===== src/rtl/alu_pkg.sv =====
// alu_pkg: opcode encodings, flag bit positions and default width shared by
// the ALU top level and its flag generator.
package alu_pkg;

    localparam int DEF_WIDTH = 32;

    localparam logic [2:0] OP_SLA = 3'b000;
    localparam logic [2:0] OP_SRA = 3'b001;
    localparam logic [2:0] OP_ADD = 3'b010;
    localparam logic [2:0] OP_SUB = 3'b011;
    localparam logic [2:0] OP_MUL = 3'b100;
    localparam logic [2:0] OP_AND = 3'b101;
    localparam logic [2:0] OP_OR  = 3'b110;
    localparam logic [2:0] OP_NOT = 3'b111;

    localparam int FLAG_OVF  = 2;
    localparam int FLAG_ZERO = 1;
    localparam int FLAG_NEG  = 0;

endpackage


===== src/rtl/alu_flags.sv =====
// alu_flags: combinational overflow / zero / negative generation from the
// operands, the wrapped result, the opcode and the multiply high half.
module alu_flags
    import alu_pkg::*;
#(
    parameter int WIDTH = DEF_WIDTH
) (
    input  logic [WIDTH-1:0] i_a,
    input  logic [WIDTH-1:0] i_b,
    input  logic [WIDTH-1:0] i_res,
    input  logic [2:0]       i_opcode,
    input  logic [WIDTH-1:0] i_mul_hi,
    output logic [2:0]       o_flags
);

    logic w_ovf;

    // Signed overflow per opcode; logic ops and sra can never overflow
    always_comb begin
        w_ovf = 1'b0;
        case (i_opcode)
            OP_SLA: w_ovf = i_a[WIDTH-1] ^ i_a[WIDTH-2];
            OP_ADD: w_ovf = (i_a[WIDTH-1] == i_b[WIDTH-1]) &&
                            (i_res[WIDTH-1] != i_a[WIDTH-1]);
            OP_SUB: w_ovf = (i_a[WIDTH-1] != i_b[WIDTH-1]) &&
                            (i_res[WIDTH-1] != i_a[WIDTH-1]);
            // Product fits only if the high half is the sign-extension of the low half
            OP_MUL: w_ovf = (i_mul_hi != {WIDTH{i_res[WIDTH-1]}});
            default: w_ovf = 1'b0;
        endcase
    end

    assign o_flags[FLAG_OVF]  = w_ovf;
    assign o_flags[FLAG_ZERO] = (i_res == '0);
    assign o_flags[FLAG_NEG]  = i_res[WIDTH-1];

endmodule


===== src/rtl/alu.sv =====
// alu: registered 32-bit execute-stage ALU (shift, add, sub, mul, and, or,
// not) with overflow/zero/negative flags and one cycle of latency.
// Build option: define ALU_MUL_EN to synthesize the signed multiplier; when
// undefined, opcode 100 returns c=0 with only the zero flag set.
module alu
    import alu_pkg::*;
#(
    parameter int WIDTH = DEF_WIDTH
) (
    input  logic             clk,
    input  logic             rst_n,
    input  logic             in_valid,
    input  logic [WIDTH-1:0] a,
    input  logic [WIDTH-1:0] b,
    input  logic [2:0]       opcode,
    output logic [WIDTH-1:0] c,
    output logic [2:0]       d,
    output logic             out_valid
);

    logic [WIDTH-1:0] w_result;
    logic [WIDTH-1:0] w_mul_hi;
    logic [2:0]       w_flags;

    logic [WIDTH-1:0] r_c;
    logic [2:0]       r_d;
    logic             r_vld;

`ifdef ALU_MUL_EN
    logic signed [2*WIDTH-1:0] w_a_ext;
    logic signed [2*WIDTH-1:0] w_b_ext;
    logic signed [2*WIDTH-1:0] w_product;

    // Sign-extend both operands so the full double-width product is exact
    assign w_a_ext   = $signed({{WIDTH{a[WIDTH-1]}}, a});
    assign w_b_ext   = $signed({{WIDTH{b[WIDTH-1]}}, b});
    assign w_product = w_a_ext * w_b_ext;
`endif

    // Operation mux producing the wrapped result and, for mul, the high half
    always_comb begin
        w_result = '0;
        w_mul_hi = '0;
        case (opcode)
            OP_SLA: w_result = {a[WIDTH-2:0], 1'b0};
            OP_SRA: w_result = {a[WIDTH-1], a[WIDTH-1:1]};
            OP_ADD: w_result = a + b;
            OP_SUB: w_result = a - b;
            OP_MUL: begin
`ifdef ALU_MUL_EN
                w_result = w_product[WIDTH-1:0];
                w_mul_hi = w_product[2*WIDTH-1:WIDTH];
`else
                w_result = '0;
                w_mul_hi = '0;
`endif
            end
            OP_AND: w_result = a & b;
            OP_OR:  w_result = a | b;
            OP_NOT: w_result = ~a;
            default: w_result = '0;
        endcase
    end

    alu_flags #(
        .WIDTH (WIDTH)
    ) u_flags (
        .i_a      (a),
        .i_b      (b),
        .i_res    (w_result),
        .i_opcode (opcode),
        .i_mul_hi (w_mul_hi),
        .o_flags  (w_flags)
    );

    // Output registers: capture on in_valid, hold otherwise; reset discards in-flight work
    always_ff @(posedge clk or negedge rst_n) begin
        if (!rst_n) begin
            r_c   <= '0;
            r_d   <= '0;
            r_vld <= 1'b0;
        end else begin
            r_vld <= in_valid;
            if (in_valid) begin
                r_c <= w_result;
                r_d <= w_flags;
            end
        end
    end

    assign c         = r_c;
    assign d         = r_d;
    assign out_valid = r_vld;

endmodule


===== config.mk =====
export PLATFORM = asap7
export DESIGN_NAME = alu
export DESIGN_NICKNAME = d
export VERILOG_FILES = /design/src/rtl/alu_pkg.sv /design/src/rtl/alu_flags.sv /design/src/rtl/alu.sv
export SDC_FILE = /design/constraint.sdc
export NUM_CORES = 1
export LEC_CHECK = 0
export CAP_MARGIN = 20
export CORE_UTILIZATION = 55
export CORNER = TC
export DETAILED_ROUTE_END_ITERATION = 7
export DONT_BUFFER_PORTS = 1
export PLACE_DENSITY_LB_ADDON = 0.2
export REMOVE_ABC_BUFFERS = 1
export SLEW_MARGIN = 25
export SYNTH_ARGS = -nofsm -noshare
export SYNTH_HDL_FRONTEND = slang
export SYNTH_SLANG_ARGS = --single-unit

===== constraint.sdc =====
# times in ps, capacitances in fF
create_clock -name clk -period 665 [get_ports clk]
set_input_delay 33.25 -clock clk [delete_from_list [all_inputs] [get_ports clk]]
set_output_delay 33.25 -clock clk [all_outputs]
set_load 0.5 [all_outputs]

=== Word level (Yosys, flattened, before mapping) ===
Index checks and enable logic that the tools add are counted.

* Bits in registers: 36
* Input bits: 70
* Output and inout bits: 36
* Word-level logic and storage cells: 25

* Add/sub/neg operators: 2
* Equality and inequality tests: 10
* Multiplexer cells: 2
* Bitwise gates (word level): 4
* Reductions and logical operators: 4

{| class="wikitable"
|+ Operators with widths
! operator !! count
|-
| 32-bit case mux with 8 select lines || 1
|-
| 32-bit adder || 1
|-
| 32-bit bitwise AND || 1
|-
| 32-bit logical NOT || 1
|-
| 32-bit NOT || 1
|-
| 32-bit OR || 1
|-
| 32-bit subtractor || 1
|-
| 3-bit == test (second input constant) || 4
|-
| 3-bit by 2-bit == test with 1-bit output (second input constant) || 2
|-
| 1-bit case mux with 4 select lines || 1
|-
| 3-bit by 1-bit == test with 1-bit output (second input constant) || 1
|-
| 3-bit logical NOT || 1
|-
| 1-bit logical AND || 2
|-
| 1-bit != test || 2
|-
| 1-bit == test || 1
|-
| 1-bit bitwise XOR || 1
|}

=== Depth between registers and ports, before layout ===
Gate-level depths: netlist of run 1.

* Word-level depth: 5
* Gate-level depth with buffers: 17

=== Hierarchy ===
From an unflattened synthesis of run 1, not the netlist that was laid out.

* Cell total of the unflattened synthesis: 1081
* Area total of the unflattened synthesis: 120.781 um2

{| class="wikitable"
|+ Modules (own cells, without submodules)
! module !! times used !! cells each !! area each (um2) !! seq. area each (um2)
|-
| alu || 1 || 1027 || 115.109 || 13.647
|-
| alu_flags || 1 || 54 || 5.672 || 0.000
|}

=== Least setup slack after synthesis of run 1 ===
OpenSTA, ideal clock, no wires.

* Path type: in2reg
* From: in b[3]
* To: reg r_d[1] (netlist: d[1])
* Setup time: 28.6 ps
* Arrival: 551.5 ps
* Slack: 84.9 ps
* Stages on the path: 16
* Path buffers: 2
* Cell sequence: BUFx6f > OR5x2 > BUFx6f > OR4x1 > AOI221x1 > XNOR2x2 > NOR2x1 > AND2x2 > AND5x1 > OR2x2 > AO21x2 > XOR2x2 > AO21x1 > OR5x1 > OR5x1 > OAI22x1

* Longest elaborated chain between the ends: 3
* Elaborated cells on any way between the ends: 6
* Those cells by class: add/sub (2); mux (1); bitwise (2); reduce/logical (1)

{| class="wikitable"
|+ RTL lines
! element !! RTL line !! text
|-
| start, declared || alu.sv:14 || <nowiki>input logic [WIDTH-1:0] b,</nowiki>
|-
| 32-bit subtractor (tied with other cells) || alu.sv:48 || <nowiki>OP_SUB: w_result = a - b;</nowiki>
|-
| 32-bit case mux with 8 select lines * || alu.sv:44 || <nowiki>case (opcode)</nowiki>
|-
| 32-bit logical NOT * || alu_flags.sv:34 || <nowiki>assign o_flags[FLAG_ZERO] = (i_res == '0);</nowiki>
|-
| end signal, assigned || alu.sv:86 || <nowiki>r_d <= w_flags;</nowiki>
|-
| end, declared || alu.sv:26 || <nowiki>logic [2:0] r_d;</nowiki>
|}

Mark *: on every way between the ends. The rest lies on a longest branch, timed or not.
A chain may end at the register's enable or synchronous reset.

=== Worst setup path after layout of run 1 ===
* From: in b[4]
* To: reg r_d[1] (netlist: d[1])

Same word-level chain as after synthesis.

==> run summary, run 1 <==
- **status** finished clean
- **per-cell routed wire length** 2.72 um
- **clk_skew** 0 ps
- **fraction of layout cells with a size suffix above 1** 36.9%
- **CP max stage cell** OR5x2_ASAP7_75t_R
- **number of register bits inferred by synthesis** 35
- **number of core rows** 52
- **normalized max-slew margin** 41.1%
- **Arrival @ worst endpoint** 585 ps
- **warning count from the yosys run** 1
- **area share of the largest cell type after synthesis** 12.1%
- **startpoint kind of the worst setup timing path** input pin
- **largest net degree at the start of global routing** 56
- **count of different cell masters after synthesis** 47
- **Num CTS Buffers** 5
- **Worst Reg2Reg Path Length in Cells** 2
- **clock insertion delay at the later pin of the skew report** 56 ps
- **CTS sink count** 35
- **DR DRC count** 0
- **Util after Layout** 56.0%
- **post-synthesis cell area** 110 um^2
- **achievable clock frequency** 1820 MHz
- **synthesized-area fraction occupied by ao, oa, aoi and oai cells** 38.1%
- **DP HPWL** 2210 um
- **router iterations before antenna repair** 6
- **Final GP Congestion** 0.608
- **Clock transition at path regs** 25 ps
- **CP required** 700 ps
- **Worst setup startpoint** b[4]
- **# fillers** 1183
- **Worst setup EP type** flop
- **library cell appearing most often on the critical path** OR5x1_ASAP7_75t_R
- **most crowded layer after global routing** M2
- **wire length of the first global-routing pass** 4400 um
- **net count reported at finish** 1036
- **Tcrit/Tclk final** 82.7%
- **final hold violations** 0
- **total power density per cell area** 2790 mW/mm^2
- **via count of the first global-routing pass** 8051
- **DRT M2 WL** 1060 um
- **post-cts repair resize count** 0
- **count of pins on the block boundary** 106
- **power consumption** 309 uW
- **1st-iter DRT viols** 338
- **total routing usage reported by global routing** 12.9%
- **dominant cell type by area after synthesis** DFFASRHQNx1_ASAP7_75t_R
- **post-DR vias/cell** 8.81
- **synthesized instance count** 985
- **length of routed M4 wiring** 383 um
- **port bufs** 0
- **GR Util M3** 25.8%
- **maximum capacitance violations** 0
- **Static Leak** 79.0 nW
- **async set or reset register ratio after synthesis** 100%
- **worst-case clock buffer depth** 2
- **total gr overflow** 0
- **most repeated cell in the gate-level netlist after synthesis** AO21x1_ASAP7_75t_R
- **part of the Yosys area used for sequential elements** 12.1%
- **Tightest Hold Check Type** in -> async
- **setup repair bufs after CTS** 0
- **M2 Use GR** 31.3%
- **effective utilization at floorplan** 55.4%
- **die area** 260 um^2
- **total buffers and inverters traversed by the critical path** 0
- **largest fanout on the critical path** 13
- **peak per-stage delay on the critical path** 78 ps
- **Clk Tree Root Cell** BUFx4_ASAP7_75t_R
- **Simple-Gate Fraction of Synth Area** 25.9%
- **clock tree from TritonCTS** done
- **floorplan core area** 198 um^2
- **amount of wire on M3 after detailed routing** 1380 um
- **unrepaired setup endpoints after global routing** false
- **predominant post-synthesis flop cell** DFFASRHQNx1_ASAP7_75t_R
- **H-Tree Level Count** 2
- **largest cells by area after synthesis** DFFASRHQNx1_ASAP7_75t_R (12%), AO21x1_ASAP7_75t_R (11%), XNOR2x2_ASAP7_75t_R (9.1%)
- **Synth Area per Inst** 0.111 um^2
- **adder-cell share of the synthesized area** 2.58%
- **antenna violation net count after detailed routing** 0
- **sum of negative setup slack** 0 ps
- **via count of the routed design** 9423
- **Critical Path, Cell by Cell** OR5x2, OR4x1, OA211x2, OR4x1, AND2x2, AND3x1, AO21x1, AO21x1, XOR2x2, OA21x2, OR5x1, OR5x1, OR5x1, OAI22x1
- **die height** 16.1 um
- **Post-Route WL** 2910 um
- **M4 track utilization from global routing** 3.48%
- **Register-to-Register Setup Slack** 539 ps
- **maximum ir drop on the vdd rail** 1.14 mV
- **die extent in x** 16.1 um
- **kind of cell adding the most delay to the critical path** simple AND/OR/NAND/NOR gates
- **Critical Setup Path Class** in -> reg
- **Synth top cells by count** AO21x1_ASAP7_75t_R (142), INVx1_ASAP7_75t_R (90), OA21x2_ASAP7_75t_R (87)
- **transition at the pin with the smallest max-transition slack** 189 ps
- **Reg2Reg Launch Point** c[24]
- **number of antenna repair diodes** 0
- **combinational family with the most area after synthesis** compound AO/OA/AOI/OAI gates
- **final-report setup violation count** 0
- **max-slew violations** 0
- **XOR/XNOR share of the synthesized area** 12.0%
- **placed cell area** 109 um^2
- **Reg2Reg Capture Point** c[24]
- **signed area change from the synthesized netlist to the final layout** 0.957%
- **final non-filler cell area** 111 um^2
- **minimum period implied by the final worst setup slack** 550 ps
==> worst max path at each step <==
| stage | endpoint | slack, ps | cells after the start |
|---|---|---|---|
| floorplan | d[1] | 39 | 14 |
| detailed placement | d[1] | 57 | 15 |
| finish | d[1] | 115 | 14 |
| global route | d[1] | 105 | 14 |
| global placement | d[1] | 60 | 14 |
| CTS | d[1] | 121 | 14 |
==> worst reg2reg max path, stage by stage (launching register included) <==
cell,delay [ps]
DFFASRHQNx1_ASAP7_75t_R,69
NAND2x1_ASAP7_75t_R,19
OA21x2_ASAP7_75t_R,24
==> placed cells by master, fill, tap and decap left out, drive strengths merged, types with 2 or more instances in the layout <==
master	Yosys	final
AND2	59	59
AND3	54	54
AND4	14	14
AND5	2	2
AO21	144	144
AO211	7	7
AO22	7	7
AO221	35	35
AO31	5	5
AO32	7	7
AOI21	12	12
AOI211	8	8
AOI22	2	2
AOI221	5	5
BUF	83	28
DFFASRHQN	35	35
INV	90	92
MAJ	20	20
NAND2	34	34
NOR2	44	44
NOR3	6	6
OA21	87	87
OA211	19	19
OA22	8	8
OA31	3	3
OA33	4	4
OAI21	6	6
OAI22	4	4
OR2	26	26
OR3	26	26
OR4	32	32
OR5	9	9
TIEHI	1	35
XNOR2	63	63
XOR2	19	19
==> final cells by class <==
class,instances,area (um^2),share of cell area (%)
Multi-Input combinational cell,776,86.1,77.8
Sequential cell,35,13.3,12.0
Inverter,90,3.94,3.56
Tap cell,104,3.03,2.74
Timing Repair Buffer,22,1.95,1.76
Tie cell,35,1.53,1.38
Clock buffer,6,0.685,0.619
Clock inverter,2,0.190,0.171
==> cell families (layout without fill, tap and decap cells) <==
group,Yosys count,after routing
compound gates,366,366
other cells,1,35
buf+inv,173,120
flops,35,35
fa+ha+maj,21,21
xor+xnor,82,82
simple gates,307,307
==> through the flow <==
step / cells / hold slack [ps] / setup WS (ps)
2_1_floorplan: 936 / 12.1 / 38.6
3_3_place_gp: 1056 / 12.8 / 59.9
3_5_place_dp: 1056 / 12.8 / 56.7
4_1_cts: 1070 / 0.999 / 121
5_1_grt: 1070 / 0.963 / 105
6_report: 1070 / 1.13 / 115
==> flip-flops by register name, summed over array words and instances (netlist names) <==
signal,flops
c,31
out_valid,1
d,3
==> per-layer routing <==
metal | share of wire [%] | up-vias
M7 | 0 | -
M6 | 0 | 0
M5 | 2.9 | 0
M4 | 13 | 76
M3 | 47 | 717
M2 | 37 | 5153
M1 | - | 3477
==> where the power goes <==
part | internal (mW) | leakage (nW) | switching, mW
sequential | 0.0618 | 6.05 | 0.00651
clock | 0.0203 | 1.07 | 0.0239
combinational | 0.107 | 71.9 | 0.0893
==> timing repair <==
action                                  4_1_cts  5_1_grt
endpoints found under the setup margin        0        0
endpoints found under the hold margin        58        0
hold buffers                                  6        0
(Power assumes the default switching activity.)
==> inputs of run 2 (changes only) <==
- clock period: 665 -> 490 ps (I/O delays scaled with it)
==> run summary, run 2 (synthesis results as in run 1) <==
- **DR DRC count** 0, unchanged
- **post-DR vias/cell** 8.09, was 8.81
- **DRT M2 WL** 1040 um, was 1060 um
- **die height** 16.1 um, unchanged
- **worst slack on hold paths** -43.7 ps, was 1.13 ps
- **CTS sink count** 35, unchanged
- **largest fanout on the critical path** 40, was 13
- **die area** 260 um^2, unchanged
- **Util after Layout** 63.6%, was 56.0%
- **number of core rows** 52, unchanged
- **status** complete, but fails checks, was finished clean
- **floorplan core area** 198 um^2, unchanged
- **Worst setup EP type** flop, unchanged
- **largest net degree at the start of global routing** 56, unchanged
- **worst setup slack before clock tree synthesis** -88.6 ps, was 56.7 ps
- **total routing usage reported by global routing** 13.3%, was 12.9%
- **amount of wire on M3 after detailed routing** 1420 um, was 1380 um
- **effective utilization at floorplan** 55.4%, unchanged
- **total power density per cell area** 3760 mW/mm^2, was 2790 mW/mm^2
- **signed area change from the synthesized netlist to the final layout** 14.8%, was 0.957%
- **maximum capacitance violations** 0, unchanged
- **CP required** 529 ps, was 700 ps
- **least setup slack across all paths after layout** -24.6 ps, was 115 ps
- **router iterations before antenna repair** 5, was 6
- **length of routed M4 wiring** 417 um, was 383 um
- **Internal** 299 uW, was 189 uW
- **Arrival @ worst endpoint** 553 ps, was 585 ps
- **1st-iter DRT viols** 330, was 338
- **unrepaired setup endpoints after global routing** true, was false
- **final-report setup violation count** 3, was 0
- **antenna violation net count after detailed routing** 0, unchanged
- **maximum ir drop on the vdd rail** 1.85 mV, was 1.14 mV
- **violations in the final reports** hold timing, setup timing
- **H-Tree Level Count** 2, unchanged
- **minimum period implied by the final worst setup slack** 515 ps
- **clock insertion delay at the later pin of the skew report** 57 ps, was 56 ps
- **die extent in x** 16.1 um, unchanged
- **clock tree from TritonCTS** done, unchanged
- **clk_skew** 0 ps, unchanged
- **startpoint kind of the worst setup timing path** input pin, unchanged
- **wire length of the first global-routing pass** 4550 um, was 4400 um
- **via count of the routed design** 10000, was 9423
- **Critical Setup Path Class** in -> reg, unchanged
- **power consumption** 474 uW, was 309 uW
- **net switching share of the total power** 36.9%, was 38.8%
- **port bufs** 0, unchanged
- **number of flip-flops under the largest register name** 31, unchanged
- **Clock transition at path regs** 24 ps, was 25 ps
- **Static Leak** 101 nW, was 79.0 nW
- **count of pins on the block boundary** 106, unchanged
- **proportion of power drawn by combinational gates** 68.6%, was 63.6%
- **Final GP Congestion** 0.606, was 0.608
- **fraction of layout cells with a size suffix above 1** 46.6%, was 36.9%
- **transition at the pin with the smallest max-transition slack** 157 ps, was 189 ps
- **via count of the first global-routing pass** 8656, was 8051
- **Num CTS Buffers** 5, unchanged
- **Clk Tree Root Cell** BUFx4_ASAP7_75t_R, unchanged
- **number of antenna repair diodes** 0, unchanged
- **DP HPWL** 2310 um, was 2210 um
- **achievable clock frequency** 1940 MHz
- **max-slew violations** 0, unchanged
- **per-cell routed wire length** 2.40 um, was 2.72 um
- **normalized max-slew margin** 51.1%, was 41.1%
- **Post-Route WL** 2960 um, was 2910 um
- **Tightest Hold Check Type** in -> reg, was in -> async
- **proportion of power drawn by flip-flops and latches** 19.6%, was 22.1%
- **Tcrit/Tclk final** 105%
- **# fillers** 1092, was 1183
- **Clk network pwr share** 11.8%, was 14.3%
- **most frequent standard cell in the layout excluding fill and tap cells** AO21x1_ASAP7_75t_R, unchanged
- **total gr overflow** 0, unchanged
- **switching pwr** 175 uW, was 120 uW
- **hold buffer count at cts** 38, was 6
- **worst-case clock buffer depth** 2, unchanged
- **top library cells by usage in the layout, fill and taps aside** AO21x1_ASAP7_75t_R (142), BUFx3_ASAP7_75t_R (138), INVx1_ASAP7_75t_R (90), was AO21x1_ASAP7_75t_R (142), INVx1_ASAP7_75t_R (90), OA21x2_ASAP7_75t_R (87)
- **net count reported at finish** 1203, was 1036
- **final hold violations** 6, was 0
run 2: worst paths after layout:
path	start	endpoint	slack [ps]	depth (start not counted)
min in group asynchronous	rst_n	d[1]	6	2
hold reg to reg	d[2]	d[2]	58	1
max in group asynchronous	rst_n	c[8]	447	2
hold / removal	in_valid	out_valid	-44	0
setup reg to reg	c[20]	c[20]	334	4
setup / recovery	opcode[1]	d[1]	-25	16
run 2: power by group through the flow:
| stage | logic, mW | registers, mW | clock network [mW] |
|---|---|---|---|
| floorplan | 0.233 | 0.0927 | 0 |
| global placement | 0.303 | 0.0942 | 0 |
| detailed placement | 0.304 | 0.0942 | 0 |
| CTS | 0.320 | 0.0923 | 0.0562 |
| global route | 0.337 | 0.0932 | 0.0590 |
| finish | 0.325 | 0.0926 | 0.0561 |
run 2: area by class of cell:
| cell class | instances | area, um^2 | area share (%) |
|---|---|---|---|
| well taps | 104 | 3.03 | 2.41 |
| clock buffers | 5 | 0.510 | 0.405 |
| clock inverters | 3 | 0.292 | 0.232 |
| multi-input cells | 776 | 86.5 | 68.7 |
| tie cells | 35 | 1.53 | 1.22 |
| flip-flops and latches | 35 | 13.3 | 10.5 |
| inverters | 90 | 3.94 | 3.13 |
| repair buffers | 189 | 16.9 | 13.4 |
run 2: layer usage:
metal,GRT usage (%),up-vias,share of wire (%)
M7,0,-,0
M6,0,0,0
M5,2.71,0,3.1
M4,3.60,77,14
M3,26.6,789,48
M2,31.8,5333,35
M1,-,3811,-
run 2: through the flow:
stage	std cells	hold slack (ps)	cell area (um^2)	setup TNS (ps)
after CTS	1234	-47.4	125	-12.9
after global placement	1188	3.93	121	-371
after floorplan	936	3.34	105	-620
after global routing	1237	-46.7	126	-45.7
final	1237	-43.7	126	-34.8
after detailed placement	1188	3.98	121	-404
run 2: timing repair:
action	CTS	global route
pin swaps	3	23
hold endpoints to repair	59	6
setup endpoints to repair	2	6
resized for setup	6	12
setup buffers	0	4
run 2: worst max-delay path, stage by stage:
cell and delay, ps:
AND2x4_ASAP7_75t_R 37, BUFx3_ASAP7_75t_R 23, BUFx3_ASAP7_75t_R 21, AOI22x1_ASAP7_75t_R 14
XNOR2x2_ASAP7_75t_R 43, AO32x1_ASAP7_75t_R 40, AO31x2_ASAP7_75t_R 28, XNOR2x2_ASAP7_75t_R 31
NOR2x1_ASAP7_75t_R 9, OR2x2_ASAP7_75t_R 26, OR4x1_ASAP7_75t_R 33, OR5x1_ASAP7_75t_R 49
OR5x1_ASAP7_75t_R 46, OR5x1_ASAP7_75t_R 39, OR5x1_ASAP7_75t_R 46, OAI22x1_ASAP7_75t_R 17
==> inputs of run 3 (changes only) <==
- ABC_AREA: unset -> 0
- CORE_MARGIN: unset -> 1
- SYNTH_HIERARCHICAL: unset -> 1
- SYNTH_MINIMUM_KEEP_SIZE: unset -> 0
==> run summary, run 3 <==
- **status** complete, but fails checks, unchanged
- **violations in the final reports** hold timing, setup timing, unchanged
- **per-cell routed wire length** 2.30 um, was 2.40 um
- **M2 Use GR** 32.6%, was 31.8%
- **hold buffer count at cts** 28, was 38
- **Tcrit/Tclk final** 118%, was 105%
- **warning count from the yosys run** 33, was 1
- **worst-case clock buffer depth** 2, unchanged
- **fraction of layout cells with a size suffix above 1** 45.2%, was 46.6%
- **post-DR vias/cell** 7.95, was 8.09
- **normalized max-slew margin** 43.1%, was 51.1%
- **count of pins on the block boundary** 106, unchanged
- **power consumption** 508 uW, was 474 uW
- **most crowded layer after global routing** M2, unchanged
- **final-report setup violation count** 2, was 3
- **total power density per cell area** 3550 mW/mm^2, was 3760 mW/mm^2
- **Reg2Reg Capture Point** c[29], was c[20]
- **die height** 16.8 um, was 16.1 um
- **Synth top cells by count** AO21x1_ASAP7_75t_R (119), INVx1_ASAP7_75t_R (97), BUFx2_ASAP7_75t_R (83), was AO21x1_ASAP7_75t_R (142), INVx1_ASAP7_75t_R (90), OA21x2_ASAP7_75t_R (87)
- **Critical Setup Path Class** in -> reg, unchanged
- **final non-filler cell area** 143 um^2, was 126 um^2
- **floorplan core area** 215 um^2, was 198 um^2
- **number of antenna repair diodes** 0, unchanged
- **max-slew violations** 0, unchanged
- **final hold violations** 3, was 6
- **synthesized instance count** 1081, was 985
- **1st-iter DRT viols** 327, was 330
- **kind of cell adding the most delay to the critical path** compound AO/OA/AOI/OAI gates, was simple AND/OR/NAND/NOR gates
- **M4 track utilization from global routing** 3.18%, was 3.60%
- **GR Util M3** 27.4%, was 26.6%
- **Register-to-Register Setup Slack** 340 ps, was 334 ps
- **number of register bits inferred by synthesis** 36, was 35
- **most frequent standard cell in the layout excluding fill and tap cells** BUFx3_ASAP7_75t_R, was AO21x1_ASAP7_75t_R
- **Post-Route WL** 3300 um, was 2960 um
- **maximum ir drop on the vdd rail** 2.11 mV, was 1.85 mV
- **startpoint kind of the worst setup timing path** input pin, unchanged
- **clk_skew** 0 ps, unchanged
- **number of core rows** 54, was 52
- **async set or reset register ratio after synthesis** 100%, unchanged
- **Util after Layout** 66.5%, was 63.6%
- **sum of negative setup slack** -165 ps, was -34.8 ps
- **effective utilization at floorplan** 56.2%, was 55.4%
- **synthesized-area fraction occupied by ao, oa, aoi and oai cells** 37.0%, was 38.1%
- **via count of the routed design** 11400, was 10000
- **Critical path destination** d[1], unchanged
- **transition at the pin with the smallest max-transition slack** 182 ps, was 157 ps
- **least setup slack across all paths after layout** -86.5 ps, was -24.6 ps
- **worst slack on hold paths** -44.3 ps, was -43.7 ps
- **Worst Reg2Reg Path Length in Cells** 4, unchanged
- **Final GP Congestion** 0.609, was 0.606
- **CP max stage cell** OR5x2_ASAP7_75t_R, was OR5x1_ASAP7_75t_R
- **count of different cell masters after synthesis** 52, was 47
- **post-synthesis cell area** 121 um^2, was 110 um^2
- **Critical Path, Cell by Cell** OA211x2, OR3x1, FAx1, NAND2x1, OA31x2, OA31x2, OR4x1, AO21x2, NAND2x1, AO221x2, AO21x2, NOR3x1, OA33x2, OR4x1, OR5x2, OR4x1, INVx1, AND2x2, AO21x1, was AND2x4, BUFx3, BUFx3, AOI22x1, XNOR2x2, AO32x1, AO31x2, XNOR2x2, NOR2x1, OR2x2, OR4x1, OR5x1, OR5x1, OR5x1, OR5x1, OAI22x1
- **peak per-stage delay on the critical path** 55 ps, was 49 ps
- **net count reported at finish** 1399, was 1203
- **most repeated cell in the gate-level netlist after synthesis** AO21x1_ASAP7_75t_R, unchanged
- **placed cell area** 139 um^2, was 121 um^2
- **minimum period implied by the final worst setup slack** 577 ps, was 515 ps
- **combinational family with the most area after synthesis** compound AO/OA/AOI/OAI gates, unchanged
- **number of flip-flops under the largest register name** 32, was 31
- **Reg2Reg Launch Point** c[29], was c[20]
- **total buffers and inverters traversed by the critical path** 1, was 2
- **antenna violation net count after detailed routing** 0, unchanged
- **clock insertion delay at the later pin of the skew report** 55 ps, was 57 ps
- **largest cells by area after synthesis** DFFASRHQNx1_ASAP7_75t_R (11%), AO21x1_ASAP7_75t_R (8.6%), OA21x2_ASAP7_75t_R (6.4%), was DFFASRHQNx1_ASAP7_75t_R (12%), AO21x1_ASAP7_75t_R (11%), XNOR2x2_ASAP7_75t_R (9.1%)
- **DP HPWL** 2570 um, was 2310 um
- **DR DRC count** 0, unchanged
- **wire length of the first global-routing pass** 5050 um, was 4550 um
- **Clk Tree Root Cell** BUFx4_ASAP7_75t_R, unchanged
- **maximum capacitance violations** 0, unchanged
- **largest net degree at the start of global routing** 61, was 56
- **clock tree from TritonCTS** done, unchanged
- **die extent in x** 16.8 um, was 16.1 um
- **Synth Area per Inst** 0.112 um^2, was 0.111 um^2
- **via count of the first global-routing pass** 10000, was 8656
- **Simple-Gate Fraction of Synth Area** 29.4%, was 25.9%
- **port bufs** 0, unchanged
- **library cell appearing most often on the critical path** OR4x1_ASAP7_75t_R, was OR5x1_ASAP7_75t_R
- **router iterations before antenna repair** 4, was 5
- **total routing usage reported by global routing** 13.7%, was 13.3%
- **CTS sink count** 36, was 35
- **part of the Yosys area used for sequential elements** 11.3%, was 12.1%
- **die area** 283 um^2, was 260 um^2
- **adder-cell share of the synthesized area** 2.45%, was 2.58%
- **Tightest Hold Check Type** in -> reg, unchanged
- **Static Leak** 116 nW, was 101 nW
- **achievable clock frequency** 1730 MHz, was 1940 MHz
- **area share of the largest cell type after synthesis** 11.3%, was 12.1%
- **Clock transition at path regs** 21 ps, was 24 ps
- **Arrival @ worst endpoint** 613 ps, was 553 ps
- **dominant cell type by area after synthesis** DFFASRHQNx1_ASAP7_75t_R, unchanged
- **CP required** 527 ps, was 529 ps
- **critical path depth in cells** 19, was 16
- **XOR/XNOR share of the synthesized area** 9.91%, was 12.0%
- **predominant post-synthesis flop cell** DFFASRHQNx1_ASAP7_75t_R, unchanged
- **unrepaired setup endpoints after global routing** true, unchanged
- **signed area change from the synthesized netlist to the final layout** 18.3%, was 14.8%
- **# fillers** 1248, was 1092
- **Worst setup EP type** flop, unchanged
- **Num CTS Buffers** 5, unchanged
- **Worst setup startpoint** opcode[2], was opcode[1]
- **H-Tree Level Count** 2, unchanged
- **top library cells by usage in the layout, fill and taps aside** BUFx3_ASAP7_75t_R (200), AO21x1_ASAP7_75t_R (117), INVx1_ASAP7_75t_R (95), was AO21x1_ASAP7_75t_R (142), BUFx3_ASAP7_75t_R (138), INVx1_ASAP7_75t_R (90)
- **largest fanout on the critical path** 60, was 40
- **total gr overflow** 0, unchanged
-- run 3: cell type report --
| class | instances | area [um^2] | share of cell area [%] |
|---|---|---|---|
| multi-input cells | 848 | 95.3 | 66.7 |
| repair buffers | 240 | 21.3 | 14.9 |
| flip-flops and latches | 36 | 13.6 | 9.55 |
| tie cells | 100 | 4.37 | 3.06 |
| inverters | 97 | 4.27 | 2.99 |
| well taps | 108 | 3.15 | 2.20 |
| clock buffers | 8 | 0.831 | 0.582 |
-- run 3: per-layer routing --
layer  up-vias  routed length (um)
M4          98                 496
M3         890                1550
M2        6096                1140
M6           0                   0
M5           0                 115
M1        4344                   -
M7           -                   0
-- run 3: logic make-up (layout without fill, tap and decap cells) --
group / count (synthesis) / count (layout)
AO/OA/AOI/OAI: 380 / 380
other: 2 / 100
AND/OR/NAND/NOR: 372 / 372
buffers and inverters: 195 / 345
flip-flops: 36 / 36
XOR/XNOR: 74 / 74
adder cells (fa/ha/maj): 22 / 22
-- run 3: timing repair --
action / CTS / global route
gates resized for setup: 11 / 1
endpoints found under the hold margin: 52 / 3
cloned: 0 / 1
endpoints found under the setup margin: 2 / 2
pin swaps: 42 / 6
setup buffers: 9 / 1
-- run 3: worst min-delay path by stage --
| stage | startpoint | end | slack [ps] | cells after the start |
|---|---|---|---|---|
| 6_report | in_valid | out_valid | -44 | 0 |
| 5_1_grt | in_valid | out_valid | -46 | 0 |
| 4_1_cts | in_valid | out_valid | -45 | 0 |
| 3_5_place_dp | rst_n | c[4] | 4 | 0 |
| 3_3_place_gp | rst_n | c[3] | 4 | 0 |
| 2_1_floorplan | rst_n | c[0] | 3 | 0 |
-- run 3: report_power, final --
| group | total [mW] | switching (mW) | internal, mW |
|---|---|---|---|
| clock | 0.0557 | 0.0265 | 0.0292 |
| sequential | 0.0965 | 0.00910 | 0.0874 |
| combinational | 0.356 | 0.150 | 0.206 |
| total | 0.508 | 0.185 | 0.323 |
-- run 3: stage by stage --
step	worst slack (ps)	cells
2_1_floorplan	-216	1081
3_3_place_gp	-147	1390
3_5_place_dp	-151	1390
4_1_cts	-73.5	1435
5_1_grt	-92.5	1437
6_report	-86.5	1437
